===== config.mk =====
export PLATFORM = ihp-sg13g2
export DESIGN_NAME = clk_rst_seq
export DESIGN_NICKNAME = d
export VERILOG_FILES = /design/src/rtl/mcu_clk_pkg.sv /design/src/rtl/sync_2ff.sv /design/src/rtl/clk_rst_seq.sv
export SDC_FILE = /design/constraint.sdc
export NUM_CORES = 1
export LEC_CHECK = 0
export ABC_AREA = 1
export BUFFER_PORTS_ARGS = -buffer_cell sg13g2_buf_4
export CORE_MARGIN = 20
export CORE_UTILIZATION = 40
export DETAILED_ROUTE_END_ITERATION = 7
export PLACE_DENSITY = 0.69
export RECOVER_POWER = 100
export SLEW_MARGIN = 10
export SYNTH_ARGS = -nofsm -noshare
export SYNTH_HDL_FRONTEND = slang
export SYNTH_SLANG_ARGS = --single-unit

===== constraint.sdc =====
create_clock -name clk_16M -period 2.4 [get_ports clk_16M]
set_input_delay 0.12 -clock clk_16M [delete_from_list [all_inputs] [get_ports clk_16M]]
set_output_delay 0.12 -clock clk_16M [all_outputs]
set_load 0.02 [all_outputs]

===== src/rtl/mcu_clk_pkg.sv =====
// ---------------------------------------------------------------------------
// mcu_clk_pkg
//   Shared definitions for the MCU clock/reset sequencer.
//   The state encoding is also the value driven on clk_rst_seq.state_o.
//   Encodings: ST_LOCK waits for a stable PLL lock, ST_RST runs the divider
//   with the core held in reset, ST_RUN is normal operation, and ST_HALT
//   is the debug freeze. Single-step happens inside ST_HALT.
// ---------------------------------------------------------------------------
package mcu_clk_pkg;

    typedef enum logic [1:0] {
        ST_LOCK = 2'd0,
        ST_RST  = 2'd1,
        ST_RUN  = 2'd2,
        ST_HALT = 2'd3
    } state_t;

endpackage


===== src/rtl/sync_2ff.sv =====
// ---------------------------------------------------------------------------
// sync_2ff
//   Two-flop synchroniser for a single asynchronous level. It has an
//   asynchronous active-low reset that clears both flops.
//   Ports:
//     clk    in  destination clock
//     rst_n  in  asynchronous active-low reset
//     d_i    in  asynchronous input level
//     q_o    out synchronised level, two clk cycles of latency
// ---------------------------------------------------------------------------
module sync_2ff (
    input  logic clk,
    input  logic rst_n,
    input  logic d_i,
    output logic q_o
);

    logic meta_q;
    logic meta_d;
    logic sync_q;
    logic sync_d;

    always_comb begin
        meta_d = d_i;
        sync_d = meta_q;
    end

    always_ff @(posedge clk or negedge rst_n) begin
        if (!rst_n) begin
            meta_q <= 1'b0;
            sync_q <= 1'b0;
        end else begin
            meta_q <= meta_d;
            sync_q <= sync_d;
        end
    end

    assign q_o = sync_q;

endmodule


===== src/rtl/clk_rst_seq.sv =====
// ---------------------------------------------------------------------------
// clk_rst_seq
//   Clock/reset sequencer for the MCU. Everything runs on clk_16M.
//   A free-running counter provides two derived clocks. The core clock
//   clk_o is the counter MSB. The memory read clock clk_x2_o is the bit
//   below the MSB, so it runs at twice the core rate.
//   Sequencing:
//     1. Wait for a filtered PLL lock.
//     2. Run the divider with the core held in reset for RST_CYCLES
//        core periods.
//     3. Release the reset.
//   Halt and single-step always park at cnt==0, so the derived clocks are
//   never cut short.
//   Ports:
//     clk_16M     in  PLL output clock
//     rst_nn      in  asynchronous active-low reset
//     pll_lock_i  in  PLL lock, asynchronous
//     halt_i      in  halt request level, asynchronous
//     step_i      in  single-step request, asynchronous; the rising edge
//                     is the event
//     clk_o       out core clock (cnt MSB)
//     clk_x2_o    out memory read clock (cnt MSB-1)
//     rst_n_o     out core reset, active-low, registered
//     state_o     out sequencer state (0 LOCK, 1 RST, 2 RUN, 3 HALT)
// ---------------------------------------------------------------------------
module clk_rst_seq
    import mcu_clk_pkg::*;
#(
    parameter int DIV_LOG2   = 14,
    parameter int LOCK_FILT  = 16,
    parameter int RST_CYCLES = 3
) (
    input  logic       clk_16M,
    input  logic       rst_nn,
    input  logic       pll_lock_i,
    input  logic       halt_i,
    input  logic       step_i,
    output logic       clk_o,
    output logic       clk_x2_o,
    output logic       rst_n_o,
    output logic [1:0] state_o
);

    localparam int LOCK_W = $clog2(LOCK_FILT + 1);
    localparam int RST_W  = $clog2(RST_CYCLES + 1);
    localparam logic [DIV_LOG2-1:0] CNT_TOP   = '1;
    localparam logic [LOCK_W-1:0]   LOCK_LAST = LOCK_W'(LOCK_FILT - 1);
    localparam logic [RST_W-1:0]    RST_LAST  = RST_W'(RST_CYCLES - 1);

    logic lock_s;
    logic halt_s;
    logic step_s;

    sync_2ff u_sync_lock (.clk(clk_16M), .rst_n(rst_nn), .d_i(pll_lock_i), .q_o(lock_s));
    sync_2ff u_sync_halt (.clk(clk_16M), .rst_n(rst_nn), .d_i(halt_i),     .q_o(halt_s));
    sync_2ff u_sync_step (.clk(clk_16M), .rst_n(rst_nn), .d_i(step_i),     .q_o(step_s));

    state_t               state_q,    state_d;
    logic [DIV_LOG2-1:0]  cnt_q,      cnt_d;
    logic [LOCK_W-1:0]    lock_cnt_q, lock_cnt_d;
    logic [RST_W-1:0]     rst_cnt_q,  rst_cnt_d;
    logic                 rst_n_q,    rst_n_d;
    logic                 stepping_q, stepping_d;
    logic                 step_dly_q, step_dly_d;

    logic [DIV_LOG2-1:0]  cnt_inc;
    logic                 cnt_wrap;
    logic                 step_edge;

    // The counter wraps when it is at all-ones. The next edge then lands on
    // the park point, where clk_o falls.
    assign cnt_inc   = cnt_q + DIV_LOG2'(1);
    assign cnt_wrap  = (cnt_q == CNT_TOP);
    assign step_edge = step_s & ~step_dly_q;

    // Next-state logic. Lock loss is checked first so that it overrides
    // every other request. Parking happens only when the next count is 0,
    // so halting never shortens a clock pulse.
    always_comb begin
        state_d    = state_q;
        cnt_d      = cnt_q;
        lock_cnt_d = lock_cnt_q;
        rst_cnt_d  = rst_cnt_q;
        rst_n_d    = rst_n_q;
        stepping_d = stepping_q;
        step_dly_d = step_s;

        if (!lock_s && (state_q != ST_LOCK)) begin
            state_d    = ST_LOCK;
            cnt_d      = '0;
            lock_cnt_d = '0;
            rst_cnt_d  = '0;
            rst_n_d    = 1'b0;
            stepping_d = 1'b0;
        end else begin
            case (state_q)
                ST_LOCK: begin
                    cnt_d   = '0;
                    rst_n_d = 1'b0;
                    if (!lock_s) begin
                        lock_cnt_d = '0;
                    end else if (lock_cnt_q == LOCK_LAST) begin
                        lock_cnt_d = '0;
                        state_d    = ST_RST;
                    end else begin
                        lock_cnt_d = lock_cnt_q + LOCK_W'(1);
                    end
                end
                ST_RST: begin
                    cnt_d = cnt_inc;
                    if (cnt_wrap) begin
                        if (rst_cnt_q == RST_LAST) begin
                            rst_cnt_d = '0;
                            rst_n_d   = 1'b1;
                            state_d   = ST_RUN;
                        end else begin
                            rst_cnt_d = rst_cnt_q + RST_W'(1);
                        end
                    end
                end
                ST_RUN: begin
                    cnt_d = cnt_inc;
                    if (cnt_wrap && halt_s) begin
                        state_d = ST_HALT;
                    end
                end
                ST_HALT: begin
                    if (stepping_q) begin
                        // A step always completes its period. If the halt
                        // request drops meanwhile, the sequencer goes straight
                        // back to running without a park cycle.
                        cnt_d = cnt_inc;
                        if (cnt_wrap) begin
                            stepping_d = 1'b0;
                            if (!halt_s) begin
                                state_d = ST_RUN;
                            end
                        end
                    end else begin
                        cnt_d = '0;
                        if (!halt_s) begin
                            state_d = ST_RUN;
                        end else if (step_edge) begin
                            stepping_d = 1'b1;
                        end
                    end
                end
                default: begin
                    state_d = ST_LOCK;
                    cnt_d   = '0;
                    rst_n_d = 1'b0;
                end
            endcase
        end
    end

    // State registers. Reset clears everything, so the core starts in reset
    // with both clocks low.
    always_ff @(posedge clk_16M or negedge rst_nn) begin
        if (!rst_nn) begin
            state_q    <= ST_LOCK;
            cnt_q      <= '0;
            lock_cnt_q <= '0;
            rst_cnt_q  <= '0;
            rst_n_q    <= 1'b0;
            stepping_q <= 1'b0;
            step_dly_q <= 1'b0;
        end else begin
            state_q    <= state_d;
            cnt_q      <= cnt_d;
            lock_cnt_q <= lock_cnt_d;
            rst_cnt_q  <= rst_cnt_d;
            rst_n_q    <= rst_n_d;
            stepping_q <= stepping_d;
            step_dly_q <= step_dly_d;
        end
    end

    assign clk_o    = cnt_q[DIV_LOG2-1];
    assign clk_x2_o = cnt_q[DIV_LOG2-2];
    assign rst_n_o  = rst_n_q;
    assign state_o  = state_q;

endmodule


==> out/qor.csv, run 1 <==
stage,metric,value,unit
worst_setup_path,Worst setup EP type,register,
floorplan,height of the die,119,um
yosys,combinational family with the most area after synthesis,simple AND/OR/NAND/NOR gates,
grt,via count of the first global-routing pass,1042,
drt,Final Routed Wirelength,3.41,mm
sta,max-fanout violation count,0,
clock_tree,Num CTS Buffers,9,
clock_tree,Max H-tree Level,3,
yosys,most frequent cells after synthesis,"sg13g2_dfrbpq_1, sg13g2_nor2_1, sg13g2_inv_1",
yosys,compound-cell area share of the yosys netlist,4.69,%
sta,transition at the pin with the smallest max-transition slack,0.243,ns
worst_setup_path,"Cell Chain, Critical Path",nand2_2 -> nor3_1 -> nand4_1 -> nor3_1 -> nand3_1 -> nor3_1 -> nand3_1 -> a21oi_1 -> nand2_1 -> nand2_1 -> nand2_1,
worst_setup_path,CP Launch Type,register,
floorplan,total number of placement rows,20,
worst_setup_path,worst path buffer plus inverter count,0,
drt,sum of Metal4 wire segment lengths after detailed routing,52,um
power_and_ir_drop,Total Power,1.26,mW
grt,Global Route Metal3 Usage,6.27,%
sta,final critical delay including setup and external delays,1.99,ns
power_and_ir_drop,P_int,0.992,mW
drt,detail-routed via count per cell,5.93,
yosys,Synthesized Nets,157,
floorplan,die outline area,14200,sq um
drt,1st-iter DRT viols,41,
sta,worst-case headroom to the max-slew limit,90.3,%
worst_setup_path,required time at the endpoint of the critical path,2.50,ns
job,max-cap violations,0,
worst_setup_path,capture instance of the worst register-to-register path,state_o[0],
sta,total of endpoints with negative setup slack in the final report,0,
grt,routing usage on Metal4,0,%
clock_tree,hold-fix buffer count after cts,3,
power_and_ir_drop,worst-case vdd ir drop,0.00172,V
yosys,Post-Synthesis Mean Instance Area,16.5,sq um
power_and_ir_drop,power per unit of standard cell area,452,nW/um^2
place,"Cell Area, Placed",2670,sq um
worst_setup_path,Register-to-Register Path Depth,11,
drt,Metal3 layer wire length in the routed design,1.63,mm
worst_setup_path,number of cells on the critical path,11,
clock_tree,count of clock tree sinks,32,
sta,summed negative setup slack over all endpoints,0,ns
worst_setup_path,worst r2r src,cnt_q[0],
power_and_ir_drop,Reg power frac,65.5,%
clock_tree,clock insertion delay at the later pin of the skew report,0.21,ns
worst_setup_path,Critical Path AT,2.09,ns
floorplan,Well-Tap Cells,0,
grt,pin count of the biggest net entering global routing,9,
drt,total via count after detailed routing,1049,
place,detailed-placement wirelength estimate,2.52,mm
clock_tree,root buf cell,sg13g2_buf_4,
sta,number of hold violations in the final report,0,
layout,fin nets,184,
layout,count of non-filler cells in the finished layout,177,
sta,Fmax,502,MHz
clock_tree,clock tree from TritonCTS,built,
grt,initial antenna violation count,0,
clock_tree,Max Buffers Root-to-Sink,2,
yosys,sequential-to-total area share from yosys stat,62.3,%
place,global placement routability congestion,0.478,
floorplan,Die Span X,119,um
yosys,Post-Syn Instances,152,
worst_setup_path,"Slowest-stage cell, CP",sg13g2_nor3_1,
power_and_ir_drop,combinational fraction of design power,14.7,%
worst_setup_path,highest net fanout along the worst path,4,
yosys,leading area contributor after synthesis,sg13g2_dfrbpq_1,
yosys,share of synthesized area spent on multiplexers,0,%
layout,layout cell share with drive strength beyond 1,6.78,%
grt,remaining global-route overflow,0,
drt,count of antenna-violating nets left after detailed routing,0,
sta,Hold Worst Slack,0.195,ns
worst_setup_path,Critical Path Start,cnt_q[0],
floorplan,initial core utilization,42.3,%
sta,unrepaired setup endpoints after global routing,false,
clock_tree,post-CTS repair timing setup buffer count,0,
grt,global-route wire length before repair,5.59,mm
yosys,xor and xnor area share after synthesis,0,%
sta,Worst Clk Skew,0.00434,ns
layout,final design area excluding fillers,2800,sq um
sta,ratio of final minimum period to clock period,82.9,%
worst_setup_path,Register-to-Register Setup Slack,0.41,ns
clock_tree,clock-pin slew on the worst setup and hold paths,0.04,ns
drt,WL Metal2,1.73,mm
worst_setup_path,Slowest Stage Delay on Critical Path,0.24,ns
worst_setup_path,cell family with most CP delay,simple AND/OR/NAND/NOR gates,
hold_path,class of the tightest hold or removal check,reg -> reg,
yosys,proportion of netlist area held by the largest area contributor,62.3,%
power_and_ir_drop,net switching share of the total power,21.5,%
outcome,status,"finished, final reports clean",
power_and_ir_drop,static leakage,207,nW
drt,WL/cell,19.2,um
yosys,distinct cell type count after synthesis,16,
power_and_ir_drop,fraction of power consumed by the clock network,19.8,%
worst_setup_path,Critical path destination,state_o[0],
clock_tree,post-cts gate resize count,0,
sta,max-slew violations,0,
place,Placed Instances,165,
yosys,Yosys warnings,1,
drt,number of iterations in the first detailed-routing pass,4,
place,# port buffers,9,
grt,Metal2 demand-to-capacity share in global routing,8.47,%
yosys,post-synth design cell area,2510,sq um
yosys,leading register cell type out of synthesis,sg13g2_dfrbpq_1,
yosys,cell types occupying the most area after synthesis,"sg13g2_dfrbpq_1, sg13g2_nor2_1, sg13g2_nor3_1, sg13g2_inv_1, sg13g2_nand2_1",
grt,busiest metal layer after global routing,Metal2,
floorplan,core outline area,5950,sq um
worst_setup_path,Critical Setup Path Class,reg -> reg,
drt,DRC violations left,0,
yosys,most instantiated library cell after synthesis,sg13g2_dfrbpq_1,
grt,total routing usage reported by global routing,3.62,%
yosys,area share of and/or/nand/nor cells after synthesis,27.7,%
yosys,register bit count reported by yosys,32,
layout,diode insertion count for antenna repair,0,
floorplan,number of top-level pins,10,
layout,layout overhead on the synthesized area,11.2,%
power_and_ir_drop,sw power,0.272,mW
[logic make-up after synthesis]
logic type	after synthesis
simple gates	83
buf+inv	24
compound gates	13
flops	32
[area by class of cell]
| class | count | area (sq um) |
|---|---|---|
| Inverter | 23 | 125 |
| Sequential cell | 32 | 1570 |
| Clock buffer | 9 | 131 |
| Fill cell | 353 | 3160 |
| Multi-Input combinational cell | 96 | 800 |
| Timing Repair Buffer | 17 | 172 |
[layout by cell type, fill, tap and decap left out, types with 6 or more instances in the layout]
cell,Yosys,routed
sg13g2_a21oi_1,7,7
sg13g2_buf_1,1,11
sg13g2_buf_4,0,9
sg13g2_dfrbpq_1,32,32
sg13g2_inv_1,23,23
sg13g2_nand2_1,17,17
sg13g2_nand3_1,7,7
sg13g2_nor2_1,30,30
sg13g2_nor3_1,17,19
sg13g2_o21ai_1,6,6
[metal layers]
layer	share of wire, %	up-vias
Metal4	1.5	0
Metal2	51	467
Metal3	48	16
Metal1	-	566
Metal5	0	-
[sequential cells by signal, summed over array words and instances (netlist names), 2 cells and up]
| register | count |
|---|---|
| cnt_q | 14 |
| lock_cnt_q | 5 |
| rst_cnt_q | 2 |
| state_o | 2 |
[power groups by stage]
stage               Clock, mW  Sequential [mW]  Combinational (mW)
finish                  0.250            0.828               0.186
global route            0.280            0.832               0.212
CTS                     0.260            0.828               0.199
detailed placement          0            0.836               0.194
global placement            0            0.834               0.189
floorplan                   0            0.837               0.125
[worst min-delay path by stage]
stage                        from  cells after the start                  to  slack (ns)
6_report       u_sync_halt.meta_q                      0     u_sync_halt.q_o        0.19
5_1_grt        u_sync_halt.meta_q                      0     u_sync_halt.q_o        0.20
4_1_cts                    rst_nn                      1       lock_cnt_q[1]        0.11
3_5_place_dp   u_sync_halt.meta_q                      0     u_sync_halt.q_o        0.19
3_3_place_gp   u_sync_step.meta_q                      0     u_sync_step.q_o        0.18
2_1_floorplan              halt_i                      0  u_sync_halt.meta_q        0.15
[worst register-to-register path: cells and delay by family (launching register included)]
| family | cells | stage delay (ns) |
|---|---|---|
| AO/OA/AOI/OAI | 1 | 0.16 |
| flip-flops | 1 | 0.20 |
| AND/OR/NAND/NOR | 10 | 1.53 |
[through the flow]
stage / setup WS [ns] / util [%]
2_1_floorplan: 0.931 / -
3_3_place_gp: 0.768 / 44.9
3_5_place_dp: 0.623 / 44.9
4_1_cts: 0.619 / 48.0
5_1_grt: 0.267 / 47.0
6_report: 0.410 / 47.0
No activity file was read; power rests on OpenSTA's default activity.
==> run 2: changes to the inputs <==
- clock period: 2.4 -> 2.05 ns (I/O delays scaled with it)
==> run 2 against run 1 <==
- sequential power rose by 17%
- critical path type unchanged
- utilization up 0.18 points
- largest cell class unchanged
- register-to-register slack worse by 0.14 ns
- first-iteration DRC count down 37%
- die area did not move
- total power grew 17%
==> out/qor.csv, run 2 (synthesized netlist as in run 1, its figures left out) <==
stage,metric,value,unit,change
drt,DRC violations left,0,,unchanged
worst_setup_path,required time at the endpoint of the critical path,2.14,ns,-0.36 ns
layout,"flip-flop count of the largest register, all copies and words added",14,,unchanged
power_and_ir_drop,power per unit of standard cell area,529,nW/um^2,+17%
layout,final design area excluding fillers,2810,sq um,+0.39%
clock_tree,post-cts gate resize count,0,,unchanged
place,detailed-placement wirelength estimate,2.63,mm,+4.4%
place,# port buffers,9,,unchanged
layout,fin nets,184,,unchanged
job,max-cap violations,0,,unchanged
floorplan,height of the die,119,um,unchanged
power_and_ir_drop,Total Power,1.48,mW,+17%
layout,largest registers in the final layout,"cnt_q: 14 flops, lock_cnt_q: 5 flops",,
outcome,status,"finished, final reports clean",,
layout,layout overhead on the synthesized area,11.6,%,
sta,worst-case headroom to the max-slew limit,90.7,%,+0.44 points
worst_setup_path,Critical Setup Path Class,reg -> reg,,
clock_tree,clock-pin slew on the worst setup and hold paths,0.04,ns,about the same
floorplan,core outline area,5950,sq um,unchanged
place,global placement routability congestion,0.478,,about the same
sta,max-fanout violation count,0,,unchanged
worst_setup_path,"Slowest-stage cell, CP",sg13g2_nor4_1,,
worst_setup_path,Register-to-Register Path Depth,10,,-1
grt,global-route wire length before repair,5.79,mm,+3.6%
floorplan,total number of placement rows,20,,unchanged
clock_tree,clock tree from TritonCTS,built,,
drt,number of iterations in the first detailed-routing pass,4,,unchanged
grt,total routing usage reported by global routing,3.81,%,+0.19 points
sta,ratio of final minimum period to clock period,86.9,%,+4.0 points
drt,WL/cell,19.7,um,+2.2%
sta,max-slew violations,0,,unchanged
sta,summed negative setup slack over all endpoints,0,ns,unchanged
layout,Filler Cells Inserted,344,,-2.5%
drt,1st-iter DRT viols,26,,-37%
grt,pin count of the biggest net entering global routing,9,,unchanged
worst_setup_path,CP Launch Type,register,,
drt,Final Routed Wirelength,3.48,mm,+2.2%
floorplan,die outline area,14200,sq um,unchanged
floorplan,initial core utilization,42.3,%,unchanged
worst_setup_path,Worst setup EP type,register,,
layout,layout cell share with drive strength beyond 1,7.34,%,+0.56 points
layout,"top library cells by usage in the layout, fill and taps aside","sg13g2_dfrbpq_1, sg13g2_nor2_1, sg13g2_inv_1, sg13g2_nand2_1, sg13g2_nor3_1",,
place,pre-CTS setup slack,0.289,ns,-0.335 ns
power_and_ir_drop,static leakage,208,nW,+0.43%
worst_setup_path,"Cell Chain, Critical Path",nand2_2 -> nor3_2 -> nand4_1 -> nor3_2 -> nand3_1 -> nor2_1 -> nand3_1 -> nor4_1 -> a21oi_1 -> nor2b_1,,
sta,Fmax,561,MHz,+12%
clock_tree,Max Buffers Root-to-Sink,2,,unchanged
layout,diode insertion count for antenna repair,0,,unchanged
hold_path,class of the tightest hold or removal check,reg -> reg,,
grt,remaining global-route overflow,0,,unchanged
layout,largest register by flop count,cnt_q,,
layout,final standard cell utilization of the core,47.2,%,+0.18 points
floorplan,Die Span X,119,um,unchanged
clock_tree,root buf cell,sg13g2_buf_4,,
drt,count of antenna-violating nets left after detailed routing,0,,unchanged
worst_setup_path,Critical Path AT,1.88,ns,-0.21 ns
drt,total via count after detailed routing,1055,,+0.57%
layout,"most common cell after layout, fill and taps aside",sg13g2_dfrbpq_1,,
clock_tree,Num CTS Buffers,9,,unchanged
floorplan,number of top-level pins,10,,unchanged
sta,total of endpoints with negative setup slack in the final report,0,,unchanged
sta,unrepaired setup endpoints after global routing,false,,
worst_setup_path,highest net fanout along the worst path,5,,+1
place,"Cell Area, Placed",2670,sq um,unchanged
clock_tree,Max H-tree Level,3,,unchanged
clock_tree,post-CTS repair timing setup buffer count,0,,unchanged
sta,Hold Worst Slack,0.195,ns,+0.000204 ns
worst_setup_path,Slowest Stage Delay on Critical Path,0.23,ns,about the same
layout,count of non-filler cells in the finished layout,177,,unchanged
drt,detail-routed via count per cell,5.96,,+0.57%
clock_tree,clock insertion delay at the later pin of the skew report,0.21,ns,about the same
power_and_ir_drop,worst-case vdd ir drop,0.00359,V,+110%
clock_tree,count of clock tree sinks,32,,unchanged
sta,final critical delay including setup and external delays,1.78,ns,-0.208 ns
grt,via count of the first global-routing pass,1064,,+2.1%
sta,number of hold violations in the final report,0,,unchanged
place,Placed Instances,165,,unchanged
grt,initial antenna violation count,0,,unchanged
hold_path,Hold Path Stages,0,,unchanged
sta,minimum setup slack in the final design,0.268,ns,-0.142 ns
sta,Worst Clk Skew,0.00355,ns,-0.000796 ns
floorplan,Well-Tap Cells,0,,unchanged
sta,transition at the pin with the smallest max-transition slack,0.232,ns,-0.0110 ns
## run 2: area by class of cell
type | count | area, sq um | share of cell area, %
clock buffers | 9 | 131 | 4.65
inverters | 23 | 125 | 4.46
multi-input cells | 96 | 811 | 28.9
flip-flops and latches | 32 | 1570 | 55.8
repair buffers | 17 | 172 | 6.14
## run 2: worst paths after layout
check	endpoint	startpoint	slack, ns
setup reg to reg	rst_cnt_q[0]	cnt_q[0]	0.27
min in group asynchronous	lock_cnt_q[1]	rst_nn	0.20
setup / recovery	rst_cnt_q[0]	cnt_q[0]	0.27
hold / removal	u_sync_step.q_o	u_sync_step.meta_q	0.19
max in group asynchronous	cnt_q[13]	rst_nn	1.38
hold reg to reg	u_sync_step.q_o	u_sync_step.meta_q	0.19
## run 2: worst max-delay path, delay by kind of cell (launching register included)
family,cells,cell delay [ns]
AOI/OAI and AO/OA,1,0.09
DFF,1,0.21
and+or+nand+nor,9,1.37
## run 2: per-layer routing
layer | wire, um | up-vias | track usage, %
Metal1 | - | 565 | -
Metal2 | 1820 | 474 | 9.66
Metal3 | 1600 | 16 | 6.05
Metal4 | 63 | 0 | 0
Metal5 | 0 | - | 0
## run 2: power breakdown
group	switching (mW)	internal, mW	total [mW]
Clock	0.132	0.160	0.293
Combinational	0.153	0.0697	0.222
Sequential	0.0371	0.932	0.969
## run 2: timing repair
item                                    4_1_cts  5_1_grt
hold buffers                                  3        0
endpoints found under the hold margin         3        0
endpoints found under the setup margin        0        0
